==> config.mk <==
export PLATFORM = asap7
export DESIGN_NAME = alu_seq
export DESIGN_NICKNAME = d
export VERILOG_FILES = /design/src/rtl/alu_seq.sv
export SDC_FILE = /design/constraint.sdc
export NUM_CORES = 1
export LEC_CHECK = 0
export ABC_AREA = 0
export BUFFER_PORTS_ARGS = -buffer_cell BUFx2_ASAP7_75t_R
export CORE_MARGIN = 0.5
export CORE_UTILIZATION = 25
export CORNER = TC
export CTS_BUF_LIST = BUFx2_ASAP7_75t_R
export DETAILED_ROUTE_END_ITERATION = 10
export SLEW_MARGIN = 20
export SYNTH_ARGS = -nofsm -noshare
export SYNTH_HDL_FRONTEND = slang
export SYNTH_SLANG_ARGS = --single-unit
==> constraint.sdc <==
# times in ps, capacitances in fF
create_clock -name clk -period 620 [get_ports clk]
set_input_delay 186 -clock clk [delete_from_list [all_inputs] [get_ports clk]]
set_output_delay 186 -clock clk [all_outputs]
set_load 5 [all_outputs]
==> src/rtl/alu_seq.sv <==
// Registered ALU with start/done handshake; multiply is an iterative
// shift-add that takes WIDTH cycles while busy is held high.
module alu_seq #(
  parameter int WIDTH = 32
) (
  input  logic             clk,
  input  logic             rst,
  input  logic             start,
  input  logic [3:0]       ALU_ctrl,
  input  logic [WIDTH-1:0] A,
  input  logic [WIDTH-1:0] B,
  output logic             busy,
  output logic             done,
  output logic [WIDTH-1:0] ALU_result,
  output logic             STL
);

  localparam int CW = $clog2(WIDTH + 1);

  typedef enum logic {IDLE, MULT} state_t;

  state_t           state;
  logic [WIDTH-1:0] mcand;
  logic [WIDTH-1:0] mplier;
  logic [WIDTH-1:0] acc;
  logic [CW-1:0]    count;
  logic [WIDTH-1:0] single_res;
  logic [WIDTH-1:0] acc_sum;

  // Single-cycle opcode results from the live operands
  always_comb begin
    single_res = '0;
    case (ALU_ctrl)
      4'b0000: single_res = ~(A | B);
      4'b0001: single_res = A + B;
      4'b0010: single_res = A;
      4'b0100: single_res = A - B;
      4'b0101: single_res = A & B;
      4'b0110: single_res = A | B;
      4'b0111: single_res = {{(WIDTH-1){1'b0}}, ($signed(A) < $signed(B))};
      default: single_res = '0;
    endcase
  end

  // Accumulator plus the current partial product
  always_comb begin
    acc_sum = acc + (mplier[0] ? mcand : '0);
  end

  // Handshake FSM, multiply datapath and registered outputs
  always_ff @(posedge clk or posedge rst) begin
    if (rst) begin
      state      <= IDLE;
      busy       <= 1'b0;
      done       <= 1'b0;
      ALU_result <= '0;
      STL        <= 1'b0;
      count      <= '0;
      mcand      <= '0;
      mplier     <= '0;
      acc        <= '0;
    end else begin
      done <= 1'b0;
      case (state)
        IDLE: begin
          if (start) begin
            STL <= (A < B);
            if (ALU_ctrl == 4'b0011) begin
              mcand  <= A;
              mplier <= B;
              acc    <= '0;
              count  <= '0;
              busy   <= 1'b1;
              state  <= MULT;
            end else begin
              ALU_result <= single_res;
              done       <= 1'b1;
            end
          end
        end
        MULT: begin
          acc    <= acc_sum;
          mcand  <= mcand << 1;
          mplier <= mplier >> 1;
          count  <= count + 1'b1;
          // Last iteration: the final partial product goes straight to the result
          if (count == CW'(WIDTH - 1)) begin
            ALU_result <= acc_sum;
            done       <= 1'b1;
            busy       <= 1'b0;
            state      <= IDLE;
          end
        end
        default: state <= IDLE;
      endcase
    end
  end

endmodule
; After elaboration in Yosys (flattened, before gate mapping)
; Cells that the tools add are included.
[classes]
muxes = 30
eq_ne = 12
magnitude_cmp = 2
n_addsub = 4
bitwise = 4
reduce_logical = 5
[op_table]
columns = cell, n
row1 = $mux 32, 10
row2 = $pmux 32 s2, 4
row3 = $pmux 32 s7, 1
row4 = $add 32x32->32, 2
row5 = $lt 32x32->1, 2
row6 = $and 32x32->32, 1
row7 = $not 32->32, 1
row8 = $or 32x32->32, 1
row9 = $sub 32x32->32, 1
row10 = $eq 4x3->1 const B, 4
row11 = $mux 6, 2
row12 = $pmux 6 s2, 1
row13 = $mux 1, 9
row14 = $eq 4x2->1 const B, 2
row15 = $add 6x1->6 const B, 1
row16 = $eq 6x5->1 const B, 1
row17 = $ne 2x2->1 const B, 3
row18 = $pmux 1 s2, 3
row19 = $reduce_and 3->1, 2
row20 = $eq 4x1->1 const B, 1
row21 = $logic_not 4->1, 1
row22 = $reduce_and 2->1, 2
row23 = $ne 2x1->1 const B, 1
row24 = $not 1->1, 1
[totals]
input_bits = 71
word_cells = 66
regBits = 138

; Longest topological paths before layout
; Gate-level depths: netlist of the first run.
[logic_depth]
depth_word = 6
depth_mapped = 17

; Worst setup path before layout of the first run
; No wires, ideal clock.
[synth_path]
path_type = input port to flip-flop
from = in B[17]
to = reg ALU_result[31]
cell_stages = 17
n_path_buf = 1
setup_time_ps = 8.4
arrival_time_ps = 668.8
setup_slack_ps = -57.2
required_ps = 611.6
path_cell_list = BUFx6f XNOR2x2 AND4x1 INVx2 OR4x1 AO211x2 OA211x2 OAI21x1 MAJx2 OA21x2 AOI21x1 FAx1 OR3x1 OA211x2 AO22x1 AO21x1 OA33x2
[synth_between]
elab_chain_len = 5
elab_cells_between_ends = 6
[synth_lines]
columns = element, line_no
row1 = start: declaration, 11  ; input logic [WIDTH-1:0] B,
row2 = $sub 32x32->32 / $add 32x32->32 (equally long branches), "37, 35"
row3 = $pmux 32 s7 (*), 33  ; case (ALU_ctrl)
row4 = $mux 32 (*), 68  ; if (ALU_ctrl == 4'b0011) begin
row5 = $mux 32 (*), 66  ; if (start) begin
row6 = $pmux 32 s2 (*), 64  ; case (state)
row7 = end signal: assignment, 76  ; ALU_result <= single_res;
row8 = end signal: assignment, 88  ; ALU_result <= acc_sum;
row9 = end: declaration, 14  ; output logic [WIDTH-1:0] ALU_result,
; Mark *: on every way between the ends. The rest lies on a longest branch, timed or not. The select of a mux whose other input is x is not followed.
; A chain may end at the register's enable or synchronous reset.

; Worst setup path after layout of the first run
[layout_path]
from = in B[4]
to = reg ALU_result[31]
; The elaborated chain is that of the path after synthesis.

==> results.sh, run 1 <==
export IMPL_layout_drive_gt1_share_pct=40.5
export IMPL_min_delay_path_class="flip-flop to flip-flop"
export IMPL_finalPower_mw=2.73
export IMPL_wire_per_inst_um=2.82
export IMPL_cp_common_cell="AO211x2"
export IMPL_tns_ps=0
export IMPL_fp_dieH_um=31.3
export IMPL_cts_hold_buffers=0
export IMPL_synthDistinctLibCells=48
export IMPL_async_flop_share_pct=100
export IMPL_fin_hold_ws_ps=43.3
export IMPL_hold_viol_final=0
export IMPL_dp_slack_ps=-58.9
export IMPL_avgViaCountPerCell=7.91
export IMPL_firstDrtPassIters=4
export IMPL_final_setup_viol_count=0
export IMPL_crit_arrival_ps=674
export IMPL_gp_congestion=0.595
export IMPL_fp_dieW_um=31.3
export IMPL_path_buf_inv=1
export IMPL_num_vias=19400
export IMPL_core_sq_um=914
export IMPL_crit_type="primary input to flip-flop"
export IMPL_fp_dieArea_sq_um=981
export IMPL_start_util_pct=25.1
export IMPL_critPathMaxFanout=3
export IMPL_end_kind="flip-flop"
export IMPL_clock_latency_ps=100
export IMPL_fin_crit_sh_pct=94.3
export IMPL_area_delta_synth_final_pct=12.3
export IMPL_io_buffers=105
export IMPL_clk_pin_slew_ps=45
export IMPL_synth_common_cells="213 x AO21x1, 152 x INVx1, 139 x AND2x2"
export IMPL_slew_headroom_pct=21.6
export IMPL_fin_area_sq_um=258
export IMPL_rsz0062_at_grt="no"
export IMPL_period_minus_slack_ps=584
export IMPL_postCtsSetupRepairBufs=0
export IMPL_leakagePower_nw=188
export IMPL_placed_area_sq_um=256
export IMPL_htreeDepth=4
export IMPL_path_cells="BUFx2 > XOR2x2 > AO211x2 > AO221x1 > AO211x2 > AO211x2 > OA211x2 > OAI21x1 > MAJx2 > OA21x2 > AOI21x1 > FAx1 > OR3x1 > OA211x2 > AO22x1 > AO21x1 > OA33x2"
export IMPL_worstMarginPinSlew_ps=251
export IMPL_max_cap_viol_count=0
export IMPL_clk_path_buf_depth=2
export IMPL_dp_cells=2422
export IMPL_finClkSkew_ps=11.1
export IMPL_syn_inst=1874
export IMPL_grt_max_degree=110
export IMPL_grt_pass1_vias=16600
export IMPL_syn_area_sq_um=230
export IMPL_cts_buffers=17
export IMPL_synthTopCellsByArea="DFFASRHQNx1 23%, AO21x1 8.1%, AND2x2 5.3%"
export IMPL_yosysMostFrequentCell="AO21x1"
export IMPL_synth_top_flop_cell="DFFASRHQNx1"
export IMPL_cts_resized=0
export IMPL_globalRouteOverflowTotal=0
export IMPL_ios=106
export IMPL_power_density_nw_per_um2=10600
export IMPL_crit_path_max_incr_delay_ps=47
export IMPL_finalNetCount=2235
export IMPL_fmax_ghz=1.71
export IMPL_status="finished clean"
export IMPL_synth_seq_cells=138
export IMPL_startpoint_type="primary input"
export IMPL_wl_um=6920
export IMPL_synth_largest_area_cell="DFFASRHQNx1"
export IMPL_cp_top_family="compound AO/OA/AOI/OAI gates"
export IMPL_grt_pass1_wl_um=10000
export IMPL_critical_path_required_ps=709
export IMPL_cts_root_buf="BUFx2"
export IMPL_yosysSeqAreaShare_pct=22.8
export IMPL_clock_sinks=138
export IMPL_synth_top_area_share_pct=22.8
export IMPL_drt_initial_drc_count=494
export IMPL_drcViolationCount=0
export IMPL_synth_warnings=1
export IMPL_grt_total_usage_pct=8.42
export IMPL_slew_violations=0
export IMPL_final_cells=2454
export IMPL_antennaDiodeCount=0
export IMPL_setup_slack_ps=35.5
export IMPL_cts_tree="done"
export IMPL_antenna_left=0
export IMPL_fin_util_pct=28.2
export IMPL_fp_row_count=112
export IMPL_dpl_hpwl_um=5490
export IMPL_syn_mean_instance_area_sq_um=0.123
export IMPL_ir_drop_uv=2940
export IMPL_cpMaxStageDelayCell="FAx1"
[logic make-up (layout without fill, tap and decap cells)]
kind of cell	after synthesis	after routing	share of synthesized area, %
AOI/OAI and AO/OA	719	719	36.0
xor gates and xnor gates	114	114	8.02
adders and majority gates	80	80	4.69
buffers and inverters	310	472	8.38
DFF	138	138	22.8
other	1	138	0.0190
and+or+nand+nor	512	512	20.1
[cell usage in the layout, fill, tap and decap left out, types with 76 or more instances in the layout]
cell type	instances
MAJx2	76
INVx1	150
BUFx3	174
AOI21x1	85
NOR2x1	100
AO21x1	213
TIEHIx1	138
AND2x2	139
NAND2x1	103
DFFASRHQNx1	138
BUFx2	123
OA211x2	98
[area by class of cell]
class | count | area, sq um
fillers | 4279 | 656
multi-input cells | 1425 | 158
inverters | 154 | 6.85
repair buffers | 286 | 24.0
clock buffers | 18 | 1.31
flip-flops and latches | 138 | 52.3
well taps | 281 | 8.19
clock inverters | 14 | 1.22
tie cells | 138 | 6.04
[flip-flops by register name, summed over array words and instances, names as in the netlist]
register and flops:
mcand 32, done 1, state 1, count 6, ALU_result 32, busy 1, STL 1, acc 32
mplier 32
[metal layers]
layer	vias up	GRT usage, %	routed length (um)
M1	7101	-	-
M2	11100	19.2	2610
M5	0	1.41	136
M6	0	0	0
M4	123	1.95	591
M3	1100	18.1	3580
M7	-	0	0
[final timing paths]
path | start | depth (start not counted) | slack (ps) | to
worst max-delay path | B[4] | 17 | 36 | ALU_result[31]
worst min-delay path | mplier[4] | 1 | 43 | mplier[3]
worst max register to register | mplier[0] | 11 | 93 | ALU_result[27]
worst min register to register | mplier[4] | 1 | 43 | mplier[3]
max in group asynchronous | rst | 3 | 366 | ALU_result[23]
min in group asynchronous | rst | 2 | 108 | mplier[15]
[report_power, final]
group          switching [mW]  internal, mW  total [mW]
clock network           0.115        0.0404       0.155
registers               0.163         0.461       0.625
logic                   0.965         0.980        1.95
total                    1.24          1.48        2.73
[worst register-to-register path, stage by stage, from the launching register on]
cell	delay, ps
DFFASRHQNx1	91
BUFx6f	42
NOR2x1	63
XNOR2x2	43
AO32x1	42
AND5x1	37
OA211x2	39
AO211x2	32
OR4x1	41
AND3x1	31
AOI22x1	21
OA21x2	26
Power figures use the tool's default switching activity.
==> run 2, diff against run 1 <==
Settings changed: CORE_MARGIN 0.5 to not set, CORE_UTILIZATION 25 to 30.
==> run 2 against run 1 <==
Register-to-register slack better by 2 ps. Wire length hardly changed. Design area is 0.43% lower. Critical path depth stayed put. Die area is 10% lower. Core utilization is 5.5 points higher. Combinational power hardly changed. Power is 0.33% higher. Non-clock buffer count is 6 lower. Clock power hardly changed. Worst setup slack worse by 6.1 ps. Critical endpoint unchanged.
==> results.sh, run 2 (synthesis results as in run 1) <==
export IMPL_cts_resized=0
export IMPL_cts_buffers=17
export IMPL_io_buffers=105
export IMPL_cts_tree="done"
export IMPL_fin_crit_sh_pct=95.3
export IMPL_grt_use_m4_pct=2.88
export IMPL_drt_initial_drc_count=496
export IMPL_crit_type="primary input to flip-flop"
export IMPL_firstDrtPassIters=4
export IMPL_min_delay_path_class="flip-flop to flip-flop"
export IMPL_path_buf_inv=1
export IMPL_layout_common_cells="213 x AO21x1, 168 x BUFx3, 150 x INVx1"
export IMPL_final_setup_viol_count=0
export IMPL_status="finished clean"
export IMPL_layout_drive_gt1_share_pct=40.3
export IMPL_cts_root_buf="BUFx2"
export IMPL_postCtsSetupRepairBufs=0
export IMPL_drcViolationCount=0
export IMPL_cts_hold_buffers=0
export IMPL_hold_end="mplier[7]"
export IMPL_grt_max_degree=71
export IMPL_grt_pass1_wl_um=10200
export IMPL_gr_usage_m3_pct=19.8
export IMPL_dp_slack_ps=-64.8
export IMPL_area_delta_synth_final_pct=11.8
export IMPL_clock_latency_ps=100
export IMPL_cp_common_cell="AO211x2"
export IMPL_rr_worst_depth=11
export IMPL_r2r_slack_ps=95
export IMPL_startpoint_type="primary input"
export IMPL_leakagePower_nw=187
export IMPL_use_m2_pct=20.2
export IMPL_critPathMaxFanout=3
export IMPL_ir_drop_uv=3100
export IMPL_dpl_hpwl_um=5450
export IMPL_slew_headroom_pct=29.6
export IMPL_antennaDiodeCount=0
export IMPL_worstMarginPinSlew_ps=225
export IMPL_period_minus_slack_ps=591
export IMPL_globalRouteOverflowTotal=0
export IMPL_fp_dieH_um=29.7
export IMPL_fp_dieArea_sq_um=881
export IMPL_fp_row_count=102
export IMPL_wl_um=6920
export IMPL_finalNetCount=2229
export IMPL_num_fill_cells=3684
export IMPL_cp_top_family="compound AO/OA/AOI/OAI gates"
export IMPL_r2r_end="ALU_result[27]"
export IMPL_cpMaxStageDelayCell="FAx1"
export IMPL_clk_pin_slew_ps=45
export IMPL_wire_per_inst_um=2.86
export IMPL_start_util_pct=30.2
export IMPL_avgViaCountPerCell=8.18
export IMPL_grt_total_usage_pct=9.29
export IMPL_rsz0062_at_grt="no"
export IMPL_critical_path_required_ps=710
export IMPL_hold_depth=1
export IMPL_hold_viol_final=0
export IMPL_min_from="mplier[8]"
export IMPL_finClkSkew_ps=9.14
export IMPL_max_cap_viol_count=0
export IMPL_fp_dieW_um=29.7
export IMPL_num_vias=19800
export IMPL_setup_slack_ps=29.4
export IMPL_path_cells="BUFx2 > XOR2x2 > AO211x2 > AO221x1 > AO211x2 > AO211x2 > OA211x2 > OAI21x1 > MAJx2 > OA21x2 > AOI21x1 > FAx1 > OR3x1 > OA211x2 > AO22x1 > AO21x1 > OA33x2"
export IMPL_fmax_ghz=1.69
export IMPL_ios=106
export IMPL_clk_path_buf_depth=2
export IMPL_r2r_start="mplier[0]"
export IMPL_end_kind="flip-flop"
export IMPL_slew_violations=0
export IMPL_fin_hold_ws_ps=46.6
export IMPL_gp_congestion=0.609
export IMPL_antenna_left=0
export IMPL_htreeDepth=4
export IMPL_clock_sinks=138
export IMPL_fin_util_pct=33.8
export IMPL_busiest_layer="M2"
export IMPL_final_common_cell="AO21x1"
export IMPL_power_density_nw_per_um2=10600
export IMPL_crit_arrival_ps=680
export IMPL_core_sq_um=761
export IMPL_crit_path_max_incr_delay_ps=47
export IMPL_grt_pass1_vias=17400
==> run 2: metal layers <==
layer | routed length [um] | up-vias
M1 | - | 7087
M6 | 0 | 0
M3 | 3560 | 1273
M4 | 696 | 145
M5 | 191 | 0
M2 | 2480 | 11300
M7 | 0 | -
==> run 2: per-stage QoR <==
step                      total power, mW  cells  instance area [sq um]  setup TNS [ps]
after detailed placement             2.58   2391                    254           -71.5
after global placement               2.56   2391                    254           -68.1
after CTS                            2.73   2423                    257               0
final                                2.73   2423                    257               0
after global routing                 2.83   2423                    257               0
after floorplan                      2.33   2011                    236           -50.2
==> run 2: power breakdown <==
group          leakage [nW]  switching (mW)  internal, mW
Combinational           159           0.971         0.979
Clock                  2.62           0.114        0.0403
Sequential             25.2           0.169         0.461
Total                   187            1.25          1.48
==> run 2: worst max path at each step <==
stage	startpoint	to	depth (start not counted)	slack, ps
2_1_floorplan	B[17]	ALU_result[31]	17	-50
6_report	B[4]	ALU_result[31]	17	29
4_1_cts	B[4]	ALU_result[31]	17	41
3_3_place_gp	A[4]	ALU_result[31]	17	-62
3_5_place_dp	B[4]	ALU_result[31]	17	-65
5_1_grt	B[4]	ALU_result[31]	17	35
==> run 2: final cells by class <==
type / count / area, sq um / area share (%)
multi-input cells: 1425 / 158 / 61.6
flip-flops and latches: 138 / 52.3 / 20.3
repair buffers: 280 / 23.4 / 9.09
well taps: 256 / 7.46 / 2.90
inverters: 154 / 6.85 / 2.67
tie cells: 138 / 6.04 / 2.35
clock inverters: 14 / 1.41 / 0.550
clock buffers: 18 / 1.31 / 0.510
==> run 2: worst reg2reg max path: cells and delay by family, from the launching register on <==
kind	cells	stage delay, ps
xor+xnor	1	43
simple gates	4	170
compound gates	5	157
flops	1	95
buf+inv	1	43
==> run 3, diff against run 2 <==
Clock period 620 ps to 530 ps, I/O delays scaled along.
==> run 3 against run 2 <==
The flow now finishes with violations (negative setup slack). Sequential power is 16% higher. Die area stayed put. Worst setup slack got worse by 53 ps. Power up 18%. Core utilization increased by 0.92 points. Sequential share of layout area fell by 0.54 points. First-iteration DRC count up 2.8%. Combinational power rose by 18%. Hold slack better by 1.7 ps. Count of clock-buffer cells in the layout decreased by 1. Final cell count increased by 2.5%. Via count grew 0.82%. Largest cell class unchanged.
==> results.sh, run 3 (synthesis results as in run 1) <==
export IMPL_critical_path_required_ps=624
export IMPL_ios=106
export IMPL_grt_max_degree=101
export IMPL_grt_total_usage_pct=9.37
export IMPL_clk_path_buf_depth=2
export IMPL_cp_top_family="compound AO/OA/AOI/OAI gates"
export IMPL_cts_buffers=17
export IMPL_layout_drive_gt1_share_pct=42.1
export IMPL_gp_congestion=0.605
export IMPL_slew_violations=0
export IMPL_fin_crit_sh_pct=105
export IMPL_avgViaCountPerCell=8.04
export IMPL_crit_type="primary input to flip-flop"
export IMPL_status="complete, but fails checks"
export IMPL_final_common_cell="BUFx3"
export IMPL_cts_hold_buffers=0
export IMPL_globalRouteOverflowTotal=0
export IMPL_num_vias=20000
export IMPL_power_density_nw_per_um2=12200
export IMPL_leakagePower_nw=197
export IMPL_path_cells="BUFx4f > XOR2x2 > AO211x2 > AO221x2 > AO211x2 > AO211x2 > OA211x2 > OAI21x1 > MAJx2 > OA21x2 > AOI21x1 > FAx1 > OR3x1 > OA211x2 > AO22x2 > AO21x1 > OA33x2"
export IMPL_startpoint_type="primary input"
export IMPL_crit_path_max_incr_delay_ps=51
export IMPL_final_setup_viol_count=1
export IMPL_r2r_start="mplier[0]"
export IMPL_finalNetCount=2290
export IMPL_layout_common_cells="219 x BUFx3, 213 x AO21x1, 149 x INVx1"
export IMPL_fp_dieH_um=29.7
export IMPL_cpMaxStageDelayCell="FAx1"
export IMPL_wl_um=7030
export IMPL_area_delta_synth_final_pct=14.8
export IMPL_finClkSkew_ps=9.16
export IMPL_slew_headroom_pct=22.1
export IMPL_cp_common_cell="AO211x2"
export IMPL_dpl_hpwl_um=5570
export IMPL_io_buffers=105
export IMPL_critPathMaxFanout=3
export IMPL_worstMarginPinSlew_ps=249
export IMPL_min_delay_path_class="flip-flop to flip-flop"
export IMPL_end_kind="flip-flop"
export IMPL_path_buf_inv=1
export IMPL_grt_pass1_vias=17400
export IMPL_dp_cells=2452
export IMPL_num_fill_cells=3646
export IMPL_crit_arrival_ps=648
export IMPL_clock_latency_ps=102
export IMPL_hold_viol_final=0
export IMPL_setup_slack_ps=-24.0
export IMPL_wire_per_inst_um=2.83
export IMPL_period_minus_slack_ps=554
export IMPL_core_sq_um=761
export IMPL_fp_dieW_um=29.7
export IMPL_grt_pass1_wl_um=10200
export IMPL_clk_pin_slew_ps=43
export IMPL_postCtsSetupRepairBufs=0
export IMPL_violations="negative setup slack"
export IMPL_fin_area_sq_um=264
export IMPL_dp_slack_ps=-129
export IMPL_fp_dieArea_sq_um=881
export IMPL_antennaDiodeCount=0
export IMPL_min_from="mplier[22]"
export IMPL_fmax_ghz=1.80
export IMPL_clock_sinks=138
export IMPL_htreeDepth=4
export IMPL_cts_root_buf="BUFx2"
export IMPL_placed_area_sq_um=260
export IMPL_start_util_pct=30.2
export IMPL_antenna_left=0
export IMPL_fp_row_count=102
export IMPL_firstDrtPassIters=4
export IMPL_final_cells=2483
export IMPL_drt_initial_drc_count=510
export IMPL_max_cap_viol_count=0
export IMPL_cts_tree="done"
export IMPL_rsz0062_at_grt="yes"
export IMPL_drcViolationCount=0
export IMPL_critPathLaunch="A[3]"
export IMPL_ir_drop_uv=3490
-- run 3: cell count changes in the layout (fill, tap and decap cells not counted), sizes merged --
cell / change
BUF: +60
CKINVDC: +2
INV: -2
-- run 3: report_power, final --
group	switching [mW]	leakage, nW	total, mW	internal [mW]
Clock	0.141	2.91	0.190	0.0488
Sequential	0.194	25.2	0.733	0.539
Combinational	1.15	169	2.31	1.16
Total	1.48	197	3.23	1.75
-- run 3: metrics by stage --
step	hold WS (ps)	power (mW)	setup TNS (ps)	utilization (%)
final	48.3	3.23	-24.0	34.7
after detailed placement	56.3	3.04	-627	34.2
after global routing	49.4	3.35	-19.5	34.7
after floorplan	54.1	2.72	-153	-
after global placement	55.7	3.01	-577	34.2
after CTS	48.6	3.23	-15.6	34.7
-- run 3: final cells by class --
cell class	instances	area, sq um	share of cell area [%]
Clock buffer	17	1.24	0.469
Inverter	154	6.87	2.60
Timing Repair Buffer	341	29.8	11.3
Clock inverter	14	2.00	0.756
Tap cell	256	7.46	2.83
Multi-Input combinational cell	1425	158	60.0
Tie cell	138	6.04	2.29
Sequential cell	138	52.3	19.8
-- run 3: per-layer routing --
layer | track usage (%) | wire length, um | part of all wire [%] | vias up
M1 | - | - | - | 7207
M5 | 1.63 | 147 | 2.1 | 0
M2 | 21.2 | 2560 | 36 | 11300
M3 | 20.0 | 3600 | 51 | 1348
M7 | 0 | 0 | 0 | -
M4 | 2.57 | 724 | 10 | 124
M6 | 0 | 0 | 0 | 0
-- run 3: worst paths after layout --
path | endpoint | slack, ps | depth (start not counted)
worst min register to register | mplier[21] | 48 | 1
worst max register to register | ALU_result[27] | 18 | 12
worst min-delay path | mplier[21] | 48 | 1
worst max-delay path | ALU_result[31] | -24 | 17
min in group asynchronous | mplier[6] | 81 | 2
max in group asynchronous | acc[14] | 307 | 3
-- run 3: what timing repair did --
action | 4_1_cts | 5_1_grt
endpoints found under the setup margin | 1 | 1
resized for setup | 11 | 2
endpoints found under the hold margin | 0 | 0
pin swaps | 13 | 4
